<file path="config.mk">
export PLATFORM = ihp-sg13g2
export DESIGN_NAME = div32_seq
export DESIGN_NICKNAME = d
export VERILOG_FILES = /design/src/rtl/div32_seq.sv
export SDC_FILE = /design/constraint.sdc
export NUM_CORES = 1
export LEC_CHECK = 0
export BUFFER_PORTS_ARGS = -buffer_cell sg13g2_buf_2
export CAP_MARGIN = 20
export CORE_ASPECT_RATIO = 1.5
export CORE_MARGIN = 20
export CORE_UTILIZATION = 38
export CTS_BUF_LIST = sg13g2_buf_16
export CTS_CLUSTER_SIZE = 7
export DETAILED_ROUTE_END_ITERATION = 16
export HOLD_SLACK_MARGIN = 0.12
export SLEW_MARGIN = 20
export SYNTH_ARGS = -nofsm -noshare
export SYNTH_HDL_FRONTEND = slang
export SYNTH_SLANG_ARGS = --single-unit
</file>
<file path="constraint.sdc">
create_clock -name clk -period 1.91 [get_ports clk]
set_input_delay 0.2865 -clock clk [delete_from_list [all_inputs] [get_ports clk]]
set_output_delay 0.2865 -clock clk [all_outputs]
set_load 0.05 [all_outputs]
</file>
<file path="src/rtl/div32_seq.sv">
// Sequential 32-bit restoring divider: one quotient bit per cycle, valid/ready on both sides.
// Define DIV_SIGNED_EN to honour the sign input; otherwise every operation is unsigned.
module div32_seq (
  input  logic        clk,
  input  logic        rst,
  input  logic        in_valid,
  output logic        in_ready,
  input  logic [31:0] x,
  input  logic [31:0] y,
  input  logic        sign,
  output logic        out_valid,
  input  logic        out_ready,
  output logic [31:0] quo,
  output logic [31:0] rem,
  output logic        dz
);

  typedef enum logic [1:0] {IDLE, CALC, DONE} state_t;

  state_t      state_q, state_d;
  logic [5:0]  cnt_q, cnt_d;
  logic [31:0] quo_q, quo_d;
  logic [31:0] rem_q, rem_d;
  logic        dz_q, dz_d;

  logic [31:0] dvd_q, dvd_d;
  logic [31:0] prem_q, prem_d;
  logic [31:0] dvs_q, dvs_d;
  logic [31:0] x_q, x_d;

  logic        accept;
  logic [32:0] shifted;
  logic [33:0] sub;
  logic        borrow;
  logic        unused_sub_bit;
  logic [31:0] x_mag, y_mag;
  logic [31:0] quo_fin, rem_fin;

  assign accept         = in_valid && (state_q == IDLE);
  assign shifted        = {prem_q, dvd_q[31]};
  assign sub            = {1'b0, shifted} - {2'b00, dvs_q};
  assign borrow         = sub[33];
  assign unused_sub_bit = sub[32];

`ifdef DIV_SIGNED_EN
  logic neg_quo_q, neg_quo_d;
  logic neg_rem_q, neg_rem_d;

  function automatic logic [31:0] magnitude(input logic [31:0] v, input logic s);
    return (s && v[31]) ? (~v + 32'd1) : v;
  endfunction

  function automatic logic [31:0] cond_negate(input logic [31:0] v, input logic n);
    return n ? (~v + 32'd1) : v;
  endfunction

  always_comb begin
    x_mag     = magnitude(x, sign);
    y_mag     = magnitude(y, sign);
    neg_quo_d = neg_quo_q;
    neg_rem_d = neg_rem_q;
    if (accept) begin
      neg_quo_d = sign && (x[31] ^ y[31]);
      neg_rem_d = sign && x[31];
    end
    quo_fin = cond_negate(dvd_q, neg_quo_q);
    rem_fin = cond_negate(prem_q, neg_rem_q);
  end

  always_ff @(posedge clk) begin
    neg_quo_q <= neg_quo_d;
    neg_rem_q <= neg_rem_d;
  end
`else
  logic unused_sign;
  assign unused_sign = sign;

  always_comb begin
    x_mag   = x;
    y_mag   = y;
    quo_fin = dvd_q;
    rem_fin = prem_q;
  end
`endif

  // Datapath: operands captured on accept, then one restoring step per CALC cycle.
  always_comb begin
    dvd_d  = dvd_q;
    prem_d = prem_q;
    dvs_d  = dvs_q;
    x_d    = x_q;
    if (accept) begin
      dvd_d  = x_mag;
      prem_d = 32'd0;
      dvs_d  = y_mag;
      x_d    = x;
    end else if (state_q == CALC && cnt_q < 6'd32) begin
      if (borrow) begin
        prem_d = shifted[31:0];
        dvd_d  = {dvd_q[30:0], 1'b0};
      end else begin
        prem_d = sub[31:0];
        dvd_d  = {dvd_q[30:0], 1'b1};
      end
    end
  end

  always_ff @(posedge clk) begin
    dvd_q  <= dvd_d;
    prem_q <= prem_d;
    dvs_q  <= dvs_d;
    x_q    <= x_d;
  end

  // Control: CALC spends 32 iterations plus one cycle to publish the result.
  always_comb begin
    state_d = state_q;
    cnt_d   = cnt_q;
    quo_d   = quo_q;
    rem_d   = rem_q;
    dz_d    = dz_q;
    case (state_q)
      IDLE: begin
        if (in_valid) begin
          state_d = CALC;
          cnt_d   = 6'd0;
        end
      end
      CALC: begin
        if (dvs_q == 32'd0) begin
          state_d = DONE;
          quo_d   = 32'hFFFF_FFFF;
          rem_d   = x_q;
          dz_d    = 1'b1;
        end else if (cnt_q == 6'd32) begin
          state_d = DONE;
          quo_d   = quo_fin;
          rem_d   = rem_fin;
          dz_d    = 1'b0;
        end else begin
          cnt_d = cnt_q + 6'd1;
        end
      end
      DONE: begin
        if (out_ready) state_d = IDLE;
      end
      default: state_d = IDLE;
    endcase
  end

  always_ff @(posedge clk or posedge rst) begin
    if (rst) begin
      state_q <= IDLE;
      cnt_q   <= 6'd0;
      quo_q   <= 32'd0;
      rem_q   <= 32'd0;
      dz_q    <= 1'b0;
    end else begin
      state_q <= state_d;
      cnt_q   <= cnt_d;
      quo_q   <= quo_d;
      rem_q   <= rem_d;
      dz_q    <= dz_d;
    end
  end

  assign in_ready  = (state_q == IDLE);
  assign out_valid = (state_q == DONE);
  assign quo       = quo_q;
  assign rem       = rem_q;
  assign dz        = dz_q;

endmodule

</file>
==> impl_metrics.csv, run 1 <==
group,metric,value,unit
status,status,"finished, violations left",
status,violations,"setup timing",
route,post-route-drc-count,0,
route,vias,9367,
grt,use_metal2,0.205,
sta,fin_crit_sh,1.05,
power,p_int,15.7,mW
floorplanning,die_width,224,µm
power,net-switching-power,7.22,mW
synthesis,yosysWarnings,1,
route,drtIter0Drc,443,
layout,fin_area,24700,µm²
power,p_leak,1730,nW
layout,area.growth.synth_to_final,27.8,%
power,p_total,22.9,mW
worst_hold_path,hp-class,"in2reg",
synthesis,syn_area,19300,µm²
clock_tree,clock_latency,0.26,ns
layout,fin_nets,1759,
worst_setup_path,crit_chain,"nand2b_1 -> o21ai_1 -> a221oi_1 -> o21ai_1 -> o21ai_1 -> a21oi_1 -> a221oi_1 -> or3_2 -> buf_8 -> buf_8 -> nor3_2 -> xnor2_1 -> o21ai_1",
clock_tree,clk_pin_slew,0.02,ns
power,swShare,0.316,
layout,mostFrequentLayoutCells,"buf_1 (208), dfrbpq_1 (196), buf_2 (174)",
floorplanning,core,50000,µm²
sta,fmax,500,MHz
worst_setup_path,cp.required,2.03,ns
synthesis,ys_types,37,
clock_tree,numCtsBuffers,38,
job,maxCapViolCount,0,
placement,place_hpwl,33500,µm
floorplanning,rows,72,
sta,drv_fanout,0,
route,wire_per_inst,24.4,µm
sta,hold_viol,0,
sta,finalSetupViolations,30,
layout,instances_no_fill,1692,
clock_tree,tritoncts,"built",
grt,track_usage,0.0766,
clock_tree,clock_path_buffers,3,
worst_setup_path,endpoint_kind,"flip-flop",
synthesis,syn_inst,1226,
clock_tree,clock_sinks,201,
worst_setup_path,crit_top_cell,"o21ai_1",
sta,relSlewSlack,0.883,
sta,setup-tns-final,-2.04,ns
power,combPwrFrac,0.409,
floorplanning,start_util,0.386,
floorplanning,die_y,316,µm
synthesis,synthTopCellsByArea,"dfrbpq_1 (51%), o21ai_1 (8.1%), a21oi_1 (5.7%), nand2_1 (5.0%), xnor2_1 (3.4%)",
grt,grt_busiest_layer,"Metal2",
route,ant_nets,0,
sta,rsz0062_at_grt,"yes",
sta,setup_ws,-0.0914,ns
power,clkPwrFrac,0.197,
synthesis,synth_top_area_cell,"dfrbpq_1",
sta,min_period,2.00,ns
grt,metal3_usage,0.112,
power,power_density,926,nW/µm²
worst_setup_path,criticalPathCategory,"reg2reg",
floorplanning,n_tap_cell,0,
worst_setup_path,slowest_delay,0.23,ns
grt,grt_antenna_before_repair,0,
worst_setup_path,critPathTopFamily,"compound AO/OA/AOI/OAI gates",
synthesis,ys.flop_type,"dfrbpq_1",
clock_tree,cts_max_level,3,
worst_setup_path,cp.arrival,2.12,ns
sta,skew,0.00537,ns
placement,port_buffers,134,
power,max-vdd-ir-drop,17.9,mV
grt,grt_pass1_vias,9294,
floorplanning,ioPinCount,136,
sta,worst_pin_slew,0.293,ns
clock_tree,cts-root-buf,"buf_16",
synthesis,ys_ff_latch,201,
worst_setup_path,path_buf_inv,2,
placement,dp.cells,1637,
worst_setup_path,start_kind,"flip-flop",
grt,grt_pass1_wl,62800,µm
power,seqPwrFrac,0.394,
placement,place_area,22500,µm²
worst_setup_path,crit_path_max_fanout,8,
grt,grt_max_degree,9,
synthesis,yosysTopAreaCellShare,0.509,
route,wirelength,41300,µm
floorplanning,die-area,70900,µm²
layout,antenna_cells,0,
layout,final_common_cell,"buf_1",
synthesis,yosysSeqAreaShare,0.509,
clock_tree,postCtsHoldBufs,0,
grt,grt_remaining_overflow,0,
route,drtPass1Iterations,4,
grt,grt.metal4_usage,0.00100,
layout,drive_gt1_frac,0.161,
sta,hold_ws,0.193,ns
synthesis,syn_area_per_cell,15.8,µm²
worst_setup_path,cpMaxStageDelayCell,"o21ai_1",
sta,slew_violations,0,
placement,place_congestion,0.532,
route,viasPerCell,5.54,
[power by group through the flow]
stage	Clock (mW)	Sequential, mW	Combinational (mW)
floorplan	0	9.17	6.26
global placement	0	9.02	8.71
detailed placement	0	9.06	8.88
CTS	4.54	9.03	9.21
global route	4.68	9.17	10.3
finish	4.50	9.02	9.35
[flip-flops by register name (all words and copies together), names as in the netlist]
register and cells:
cnt_q 6, dvd_q 32, dvs_q 32, dz 1, prem_q 32, quo 32, rem 32, state_q 2
x_q 32
[through the flow]
step | utilization | worst slack [ns]
4_1_cts | 0.491 | -0.113
3_5_place_dp | 0.450 | -0.167
6_report | 0.494 | -0.0914
3_3_place_gp | 0.450 | -0.114
5_1_grt | 0.494 | -0.273
2_1_floorplan | - | 0.00841
[cell families (layout without fill, tap and decap cells)]
kind of cell | Yosys count | count (layout) | synth area share
other | 1 | 128 | 0.000376
muxes | 21 | 21 | 0.0197
xor gates and xnor gates | 63 | 63 | 0.0473
DFF | 201 | 201 | 0.509
and+or+nand+nor | 413 | 413 | 0.181
buffers and inverters | 197 | 536 | 0.0795
AOI/OAI and AO/OA | 330 | 330 | 0.162
[synthesized netlist by cell type (5+ instances only)]
cell type / count
xor2_1: 18
o21ai_1: 172
nand2b_1: 40
nand3b_1: 7
mux2_1: 21
nand2_1: 133
buf_1: 80
nor2_2: 5
buf_2: 5
xnor2_1: 45
nor3_1: 39
nand4_1: 9
nor2b_1: 19
and2_1: 37
nor4_1: 13
a21o_1: 12
a22oi_1: 9
a221oi_1: 14
a21oi_1: 122
dfrbpq_1: 201
nand3_1: 19
inv_1: 92
buf_8: 14
nor2_1: 76
[repair_timing]
item	in CTS	in global routing
setup buffers	5	8
gates cloned	0	0
endpoints found under the setup margin	33	83
gates resized for setup	26	11
pin swaps	25	13
[final timing paths]
path                            from    endpoint  slack (ns)  cells past startpoint
max in group asynchronous        rst     rem[12]        1.03                      4
setup / recovery           dvs_q[21]  prem_q[15]       -0.09                     13
hold / removal                 y[25]   dvs_q[25]        0.19                      3
hold reg to reg              rem[21]     rem[21]        0.28                      2
setup reg to reg           dvs_q[21]  prem_q[15]       -0.09                     13
min in group asynchronous        rst     quo[13]        0.49                      2
[worst min-delay path, cell delays in order]
cell,delay [ns]
buf_2,0.06
nand2_1,0.03
o21ai_1,0.04
[cell type report]
cell class | count | area, µm²
fillers | 2935 | 25300
repair buffers | 401 | 3480
multi-input cells | 827 | 8060
tie cells | 128 | 929
clock inverters | 1 | 7.26
inverters | 93 | 508
clock buffers | 41 | 1860
flip-flops and latches | 201 | 9860
[metal layers]
layer   up-vias  wire length (µm)
Metal4        0              1410
Metal3      207             16900
Metal5        -                 0
Metal1     5065                 -
Metal2     4095             23000
Note: power is estimated with default switching activity, not from simulation.
==> inputs of run 2 (changes only) <==
CTS_BUF_LIST = unset   (was sg13g2_buf_16)
clock period = 2.45 ns   (was 1.91 ns; I/O delays follow)
==> run 2 against run 1 <==
Net effect: core utilization is 3.3 points lower; worst hold slack better by 0.043 ns; total power fell by 28%; combinational power fell by 37%; the flow now finishes without violations; sequential share of layout area is 2.8 points higher; clock-buffer cell count did not move.
==> impl_metrics.csv, run 2 (synthesized netlist as in run 1, its figures left out) <==
group,metric,value,unit
floorplanning,ioPinCount,136,
route,post-route-drc-count,0,
sta,hold_ws,0.236,ns
power,max-vdd-ir-drop,8.70,mV
route,drtIter0Drc,441,
worst_setup_path,cp.required,2.61,ns
sta,setup-tns-final,0,ns
floorplanning,core,50000,µm²
sta,fin_crit_sh,0.896,
power,power_density,710,nW/µm²
worst_setup_path,crit_chain,"nand2b_1 -> a221oi_1 -> o21ai_1 -> buf_1 -> a22oi_1 -> a221oi_1 -> a221oi_1 -> o21ai_1 -> and3_1 -> nor3_1 -> xnor2_1 -> o21ai_1",
route,wirelength,39200,µm
worst_setup_path,start_kind,"flip-flop",
power,p_leak,1800,nW
sta,skew,0.0133,ns
sta,rsz0062_at_grt,"no",
clock_tree,cts_max_level,3,
sta,drv_fanout,0,
sta,min_period,2.19,ns
sta,worst_pin_slew,0.373,ns
sta,fmax,456,MHz
grt,grt_antenna_before_repair,0,
clock_tree,cts-root-buf,"buf_8",
placement,port_buffers,134,
clock_tree,tritoncts,"built",
clock_tree,clk_pin_slew,0.03,ns
status,status,"finished, final reports clean",
sta,slew_violations,0,
route,viasPerCell,5.73,
floorplanning,n_tap_cell,0,
clock_tree,clock_latency,0.29,ns
worst_hold_path,hp-class,"in2reg",
clock_tree,clock_path_buffers,3,
worst_setup_path,cp.arrival,2.36,ns
route,vias,8881,
layout,final_common_cell,"dfrbpq_1",
layout,drive_gt1_frac,0.127,
worst_setup_path,regToRegStartpoint,"prem_q[0]",
power,p_total,16.4,mW
route,drtPass1Iterations,7,
sta,hold_viol,0,
worst_setup_path,cpMaxStageDelayCell,"a221oi_1",
layout,nFillCells,3041,
job,maxCapViolCount,0,
clock_tree,clock_sinks,201,
floorplanning,start_util,0.386,
sta,relSlewSlack,0.851,
grt,track_usage,0.0725,
worst_setup_path,path_buf_inv,1,
clock_tree,postCtsHoldBufs,0,
route,wire_per_inst,25.3,µm
grt,grt_pass1_wl,59700,µm
placement,place_congestion,0.531,
worst_setup_path,endpoint_kind,"flip-flop",
layout,area.growth.synth_to_final,19.3,%
worst_setup_path,crit_path_max_fanout,5,
sta,setup_ws,0.255,ns
sta,finalSetupViolations,0,
layout,antenna_cells,0,
floorplanning,die-area,70900,µm²
worst_setup_path,criticalPathCategory,"reg2reg",
layout,fin_nets,1616,
layout,mostFrequentLayoutCells,"dfrbpq_1 (201), o21ai_1 (172), buf_2 (140)",
grt,grt_max_degree,9,
worst_setup_path,slowest_delay,0.36,ns
layout,final_util,0.461,
grt,grt_remaining_overflow,0,
floorplanning,die_width,224,µm
clock_tree,numCtsBuffers,38,
worst_setup_path,critPathTopFamily,"compound AO/OA/AOI/OAI gates",
floorplanning,die_y,316,µm
placement,place_hpwl,31800,µm
placement,pre_cts_ws,0.0921,ns
worst_setup_path,crit_path_start,"prem_q[0]",
grt,grt_pass1_vias,8834,
worst_hold_path,hp-start,"y[19]",
floorplanning,rows,72,
route,ant_nets,0,
## run 2: changes by cell type in the layout (fill, tap and decap cells not counted), moves of 4 or more
cell,delta
nor3_1,+4
buf_16,-10
dfrbpq_2,-5
buf_2,-34
nor3_2,-4
nor2_1,+11
nor2_2,-11
dfrbpq_1,+5
buf_1,-93
buf_4,-7
## run 2: worst reg2reg max path: stages, from the launching register on
cell and delay [ns]:
dfrbpq_1 0.22, nand2b_1 0.12, a221oi_1 0.21, o21ai_1 0.11, buf_1 0.09, a22oi_1 0.18, a221oi_1 0.20, a221oi_1 0.36
o21ai_1 0.16, and3_1 0.12, nor3_1 0.12, xnor2_1 0.12, o21ai_1 0.07
## run 2: worst paths after layout
| path | slack, ns | endpoint | cells past startpoint |
|---|---|---|---|
| setup reg to reg | 0.26 | prem_q[23] | 12 |
| setup / recovery | 0.26 | prem_q[23] | 12 |
| hold / removal | 0.24 | dvs_q[19] | 3 |
| max in group asynchronous | 1.31 | rem[2] | 5 |
| hold reg to reg | 0.28 | rem[21] | 2 |
| min in group asynchronous | 0.49 | quo[2] | 2 |
## run 2: power by group
part           internal [mW]  switching (mW)  total, mW
Clock                   2.16            1.02       3.19
Sequential              6.45           0.819       7.27
Combinational           2.56            3.35       5.91
## run 2: per-stage QoR
step           instances  instance area (µm²)
2_1_floorplan       1353                20200
3_3_place_gp        1503                21300
3_5_place_dp        1503                21300
4_1_cts             1545                23000
5_1_grt             1549                23000
6_report            1549                23000
## run 2: final cells by class
type | count | area (µm²) | share of cell area
clock inverters | 1 | 7.26 | 0.000315
inverters | 93 | 508 | 0.0220
multi-input cells | 827 | 7940 | 0.344
repair buffers | 258 | 2160 | 0.0936
clock buffers | 41 | 1660 | 0.0722
tie cells | 128 | 929 | 0.0403
flip-flops and latches | 201 | 9850 | 0.427
## run 2: routing by layer
layer	vias to the layer above	wire, µm	GRT usage
Metal4	0	1310	0.000565
Metal2	3950	21400	0.194
Metal1	4758	-	-
Metal5	-	0	0
Metal3	173	16500	0.106
## run 2: what timing repair did
| action | CTS | global route |
|---|---|---|
| setup buffers | 0 | 4 |
| endpoints found under the setup margin | 0 | 25 |
| resized for setup | 0 | 1 |
==> inputs of run 3 (changes only) <==
--- a/config.mk
+++ b/config.mk
@@ -12,2 +12,3 @@
 export CORE_UTILIZATION = 38
+export CTS_BUF_LIST = sg13g2_buf_8
 export CTS_CLUSTER_SIZE = 7
==> constraint.sdc (replaced) <==
create_clock -name clk -period 2.45 [get_ports clk]
set_input_delay 0.1225 -clock clk [delete_from_list [all_inputs] [get_ports clk]]
set_output_delay 0.1225 -clock clk [all_outputs]
set_load 0.05 [all_outputs]
==> run 3 against run 2 <==
Net effect: wire length is 0.78% higher; sequential share of layout area is 0.69 points lower; worst hold slack better by 0.00097 ns; cell count is 4.3% higher; critical path depth is 8 higher; total power is 5.9% lower; worst setup slack worse by 0.038 ns; global-route usage is 0.087 points higher; critical endpoint is now prem_q[13]; largest cell class unchanged.
==> impl_metrics.csv, run 3 (synthesized netlist as in run 1, its figures left out) <==
group,metric,value,unit
grt,grt_antenna_before_repair,0,
floorplanning,start_util,0.386,
floorplanning,ioPinCount,136,
layout,fin_nets,1683,
route,wirelength,39500,µm
power,p_total,15.4,mW
grt,grt_max_degree,9,
power,p_int,10.3,mW
power,seqPwrFrac,0.471,
floorplanning,die-area,70900,µm²
route,metal4_wirelength,1300,µm
route,ant_nets,0,
route,post-route-drc-count,0,
floorplanning,n_tap_cell,0,
sta,rsz0062_at_grt,"no",
worst_setup_path,cp.arrival,2.39,ns
clock_tree,cts_max_level,3,
power,swShare,0.329,
sta,fin_crit_sh,0.911,
sta,worst_pin_slew,0.429,ns
floorplanning,die_width,224,µm
layout,area.growth.synth_to_final,21.3,%
placement,place_congestion,0.531,
job,maxCapViolCount,0,
floorplanning,rows,72,
sta,slew_violations,0,
sta,setup-tns-final,0,ns
route,wl_metal2,21600,µm
clock_tree,clock_sinks,201,
grt,grt_pass1_vias,9169,
clock_tree,clock_latency,0.28,ns
layout,antenna_cells,0,
worst_setup_path,start_kind,"flip-flop",
power,net-switching-power,5.07,mW
worst_setup_path,crit_chain,"nand2b_2 -> a221oi_1 -> o21ai_1 -> a221oi_1 -> buf_2 -> buf_1 -> buf_1 -> buf_1 -> buf_1 -> buf_1 -> buf_1 -> buf_1 -> buf_1 -> nor2_2 -> o21ai_1 -> a21oi_2 -> o21ai_1 -> a21oi_2 -> xnor2_1 -> o21ai_1",
worst_setup_path,endpoint_kind,"flip-flop",
layout,instances_no_fill,1616,
grt,track_usage,0.0733,
worst_setup_path,crit_path_max_fanout,3,
placement,port_buffers,134,
route,viasPerCell,5.66,
layout,drive_gt1_frac,0.126,
floorplanning,die_y,316,µm
clock_tree,numCtsBuffers,38,
worst_setup_path,cpMaxStageDelayCell,"a221oi_1",
power,combPwrFrac,0.393,
worst_setup_path,slowest_delay,0.20,ns
worst_setup_path,crit_top_cell,"buf_1",
clock_tree,clock_path_buffers,3,
route,drtIter0Drc,394,
placement,dp.cells,1495,
power,clkPwrFrac,0.136,
worst_setup_path,rr_worst_depth,20,
grt,grt_remaining_overflow,0,
clock_tree,tritoncts,"built",
placement,place_hpwl,31700,µm
sta,min_period,2.23,ns
layout,nFillCells,3037,
sta,drv_fanout,0,
layout,mostFrequentLayoutCells,"dfrbpq_1 (199), o21ai_1 (172), buf_2 (143)",
layout,final_common_cell,"dfrbpq_1",
sta,fmax,448,MHz
status,status,"finished, final reports clean",
route,wire_per_inst,24.5,µm
sta,finalSetupViolations,0,
sta,relSlewSlack,0.829,
worst_hold_path,hp-class,"in2async",
clock_tree,clk_pin_slew,0.03,ns
clock_tree,cts-root-buf,"buf_8",
worst_setup_path,criticalPathCategory,"reg2reg",
route,routed-wl-metal3,16600,µm
power,p_leak,1780,nW
power,power_density,657,nW/µm²
sta,hold_viol,0,
floorplanning,core,50000,µm²
route,drtPass1Iterations,5,
power,max-vdd-ir-drop,6.93,mV
route,vias,9154,
worst_setup_path,cp.required,2.61,ns
sta,skew,0.0103,ns
grt,grt_pass1_wl,60800,µm
[run 3: cell count changes in the layout (fill, tap and decap cells not counted), sizes merged]
| cell | change |
|---|---|
| dlygate4sd3 | +65 |
| buf | +2 |
[run 3: through the flow]
stage          setup WS (ns)  hold slack (ns)  area, µm²  utilization
2_1_floorplan          0.548            0.218      20200            -
3_3_place_gp           0.146            0.273      21300        0.425
3_5_place_dp          0.0117            0.275      21300        0.425
4_1_cts               0.0506            0.277      23400        0.468
5_1_grt              0.00450            0.272      23400        0.468
6_report               0.217            0.237      23400        0.468
[run 3: cell type report]
cell class | instances | area, µm² | share of cell area
flip-flops and latches | 201 | 9850 | 0.420
multi-input cells | 827 | 7950 | 0.339
repair buffers | 325 | 3230 | 0.138
clock buffers | 41 | 967 | 0.0413
tie cells | 128 | 929 | 0.0396
inverters | 93 | 508 | 0.0217
clock inverters | 1 | 7.26 | 0.000310
[run 3: per-layer routing]
layer	share of wire	track usage
Metal2	0.55	0.195
Metal3	0.42	0.108
Metal4	0.033	0.00126
Metal5	0	0
[run 3: timing repair]
action	CTS	global route
resized for setup	0	4
pin swaps	1	7
cloned	0	0
setup buffers	10	5
endpoints found under the hold margin	97	0
endpoints found under the setup margin	1	29
hold buffers	65	0
[run 3: critical path: cells and delay by family (launching register included)]
family,cells,cell delay (ns)
AO/OA/AOI/OAI,8,1.04
XOR/XNOR,1,0.10
buffers and inverters,9,0.63
flip-flops,1,0.18
AND/OR/NAND/NOR,2,0.17
[run 3: power groups by stage]
stage / registers, mW / logic (mW) / clock network [mW]
after floorplan: 7.15 / 4.88 / 0
after global placement: 7.27 / 5.75 / 0
after detailed placement: 7.30 / 5.85 / 0
after CTS: 7.26 / 6.03 / 2.12
after global routing: 7.38 / 6.74 / 2.24
final: 7.25 / 6.05 / 2.10
[run 3: final timing paths]
check                          start          to  slack, ns
min reg2reg                  rem[23]     rem[23]       0.28
max in group asynchronous        rst     rem[18]       1.62
min                              rst  state_q[1]       0.24
max                        dvd_q[31]  prem_q[13]       0.22
max reg2reg                dvd_q[31]  prem_q[13]       0.22
min in group clk             rem[23]     rem[23]       0.28
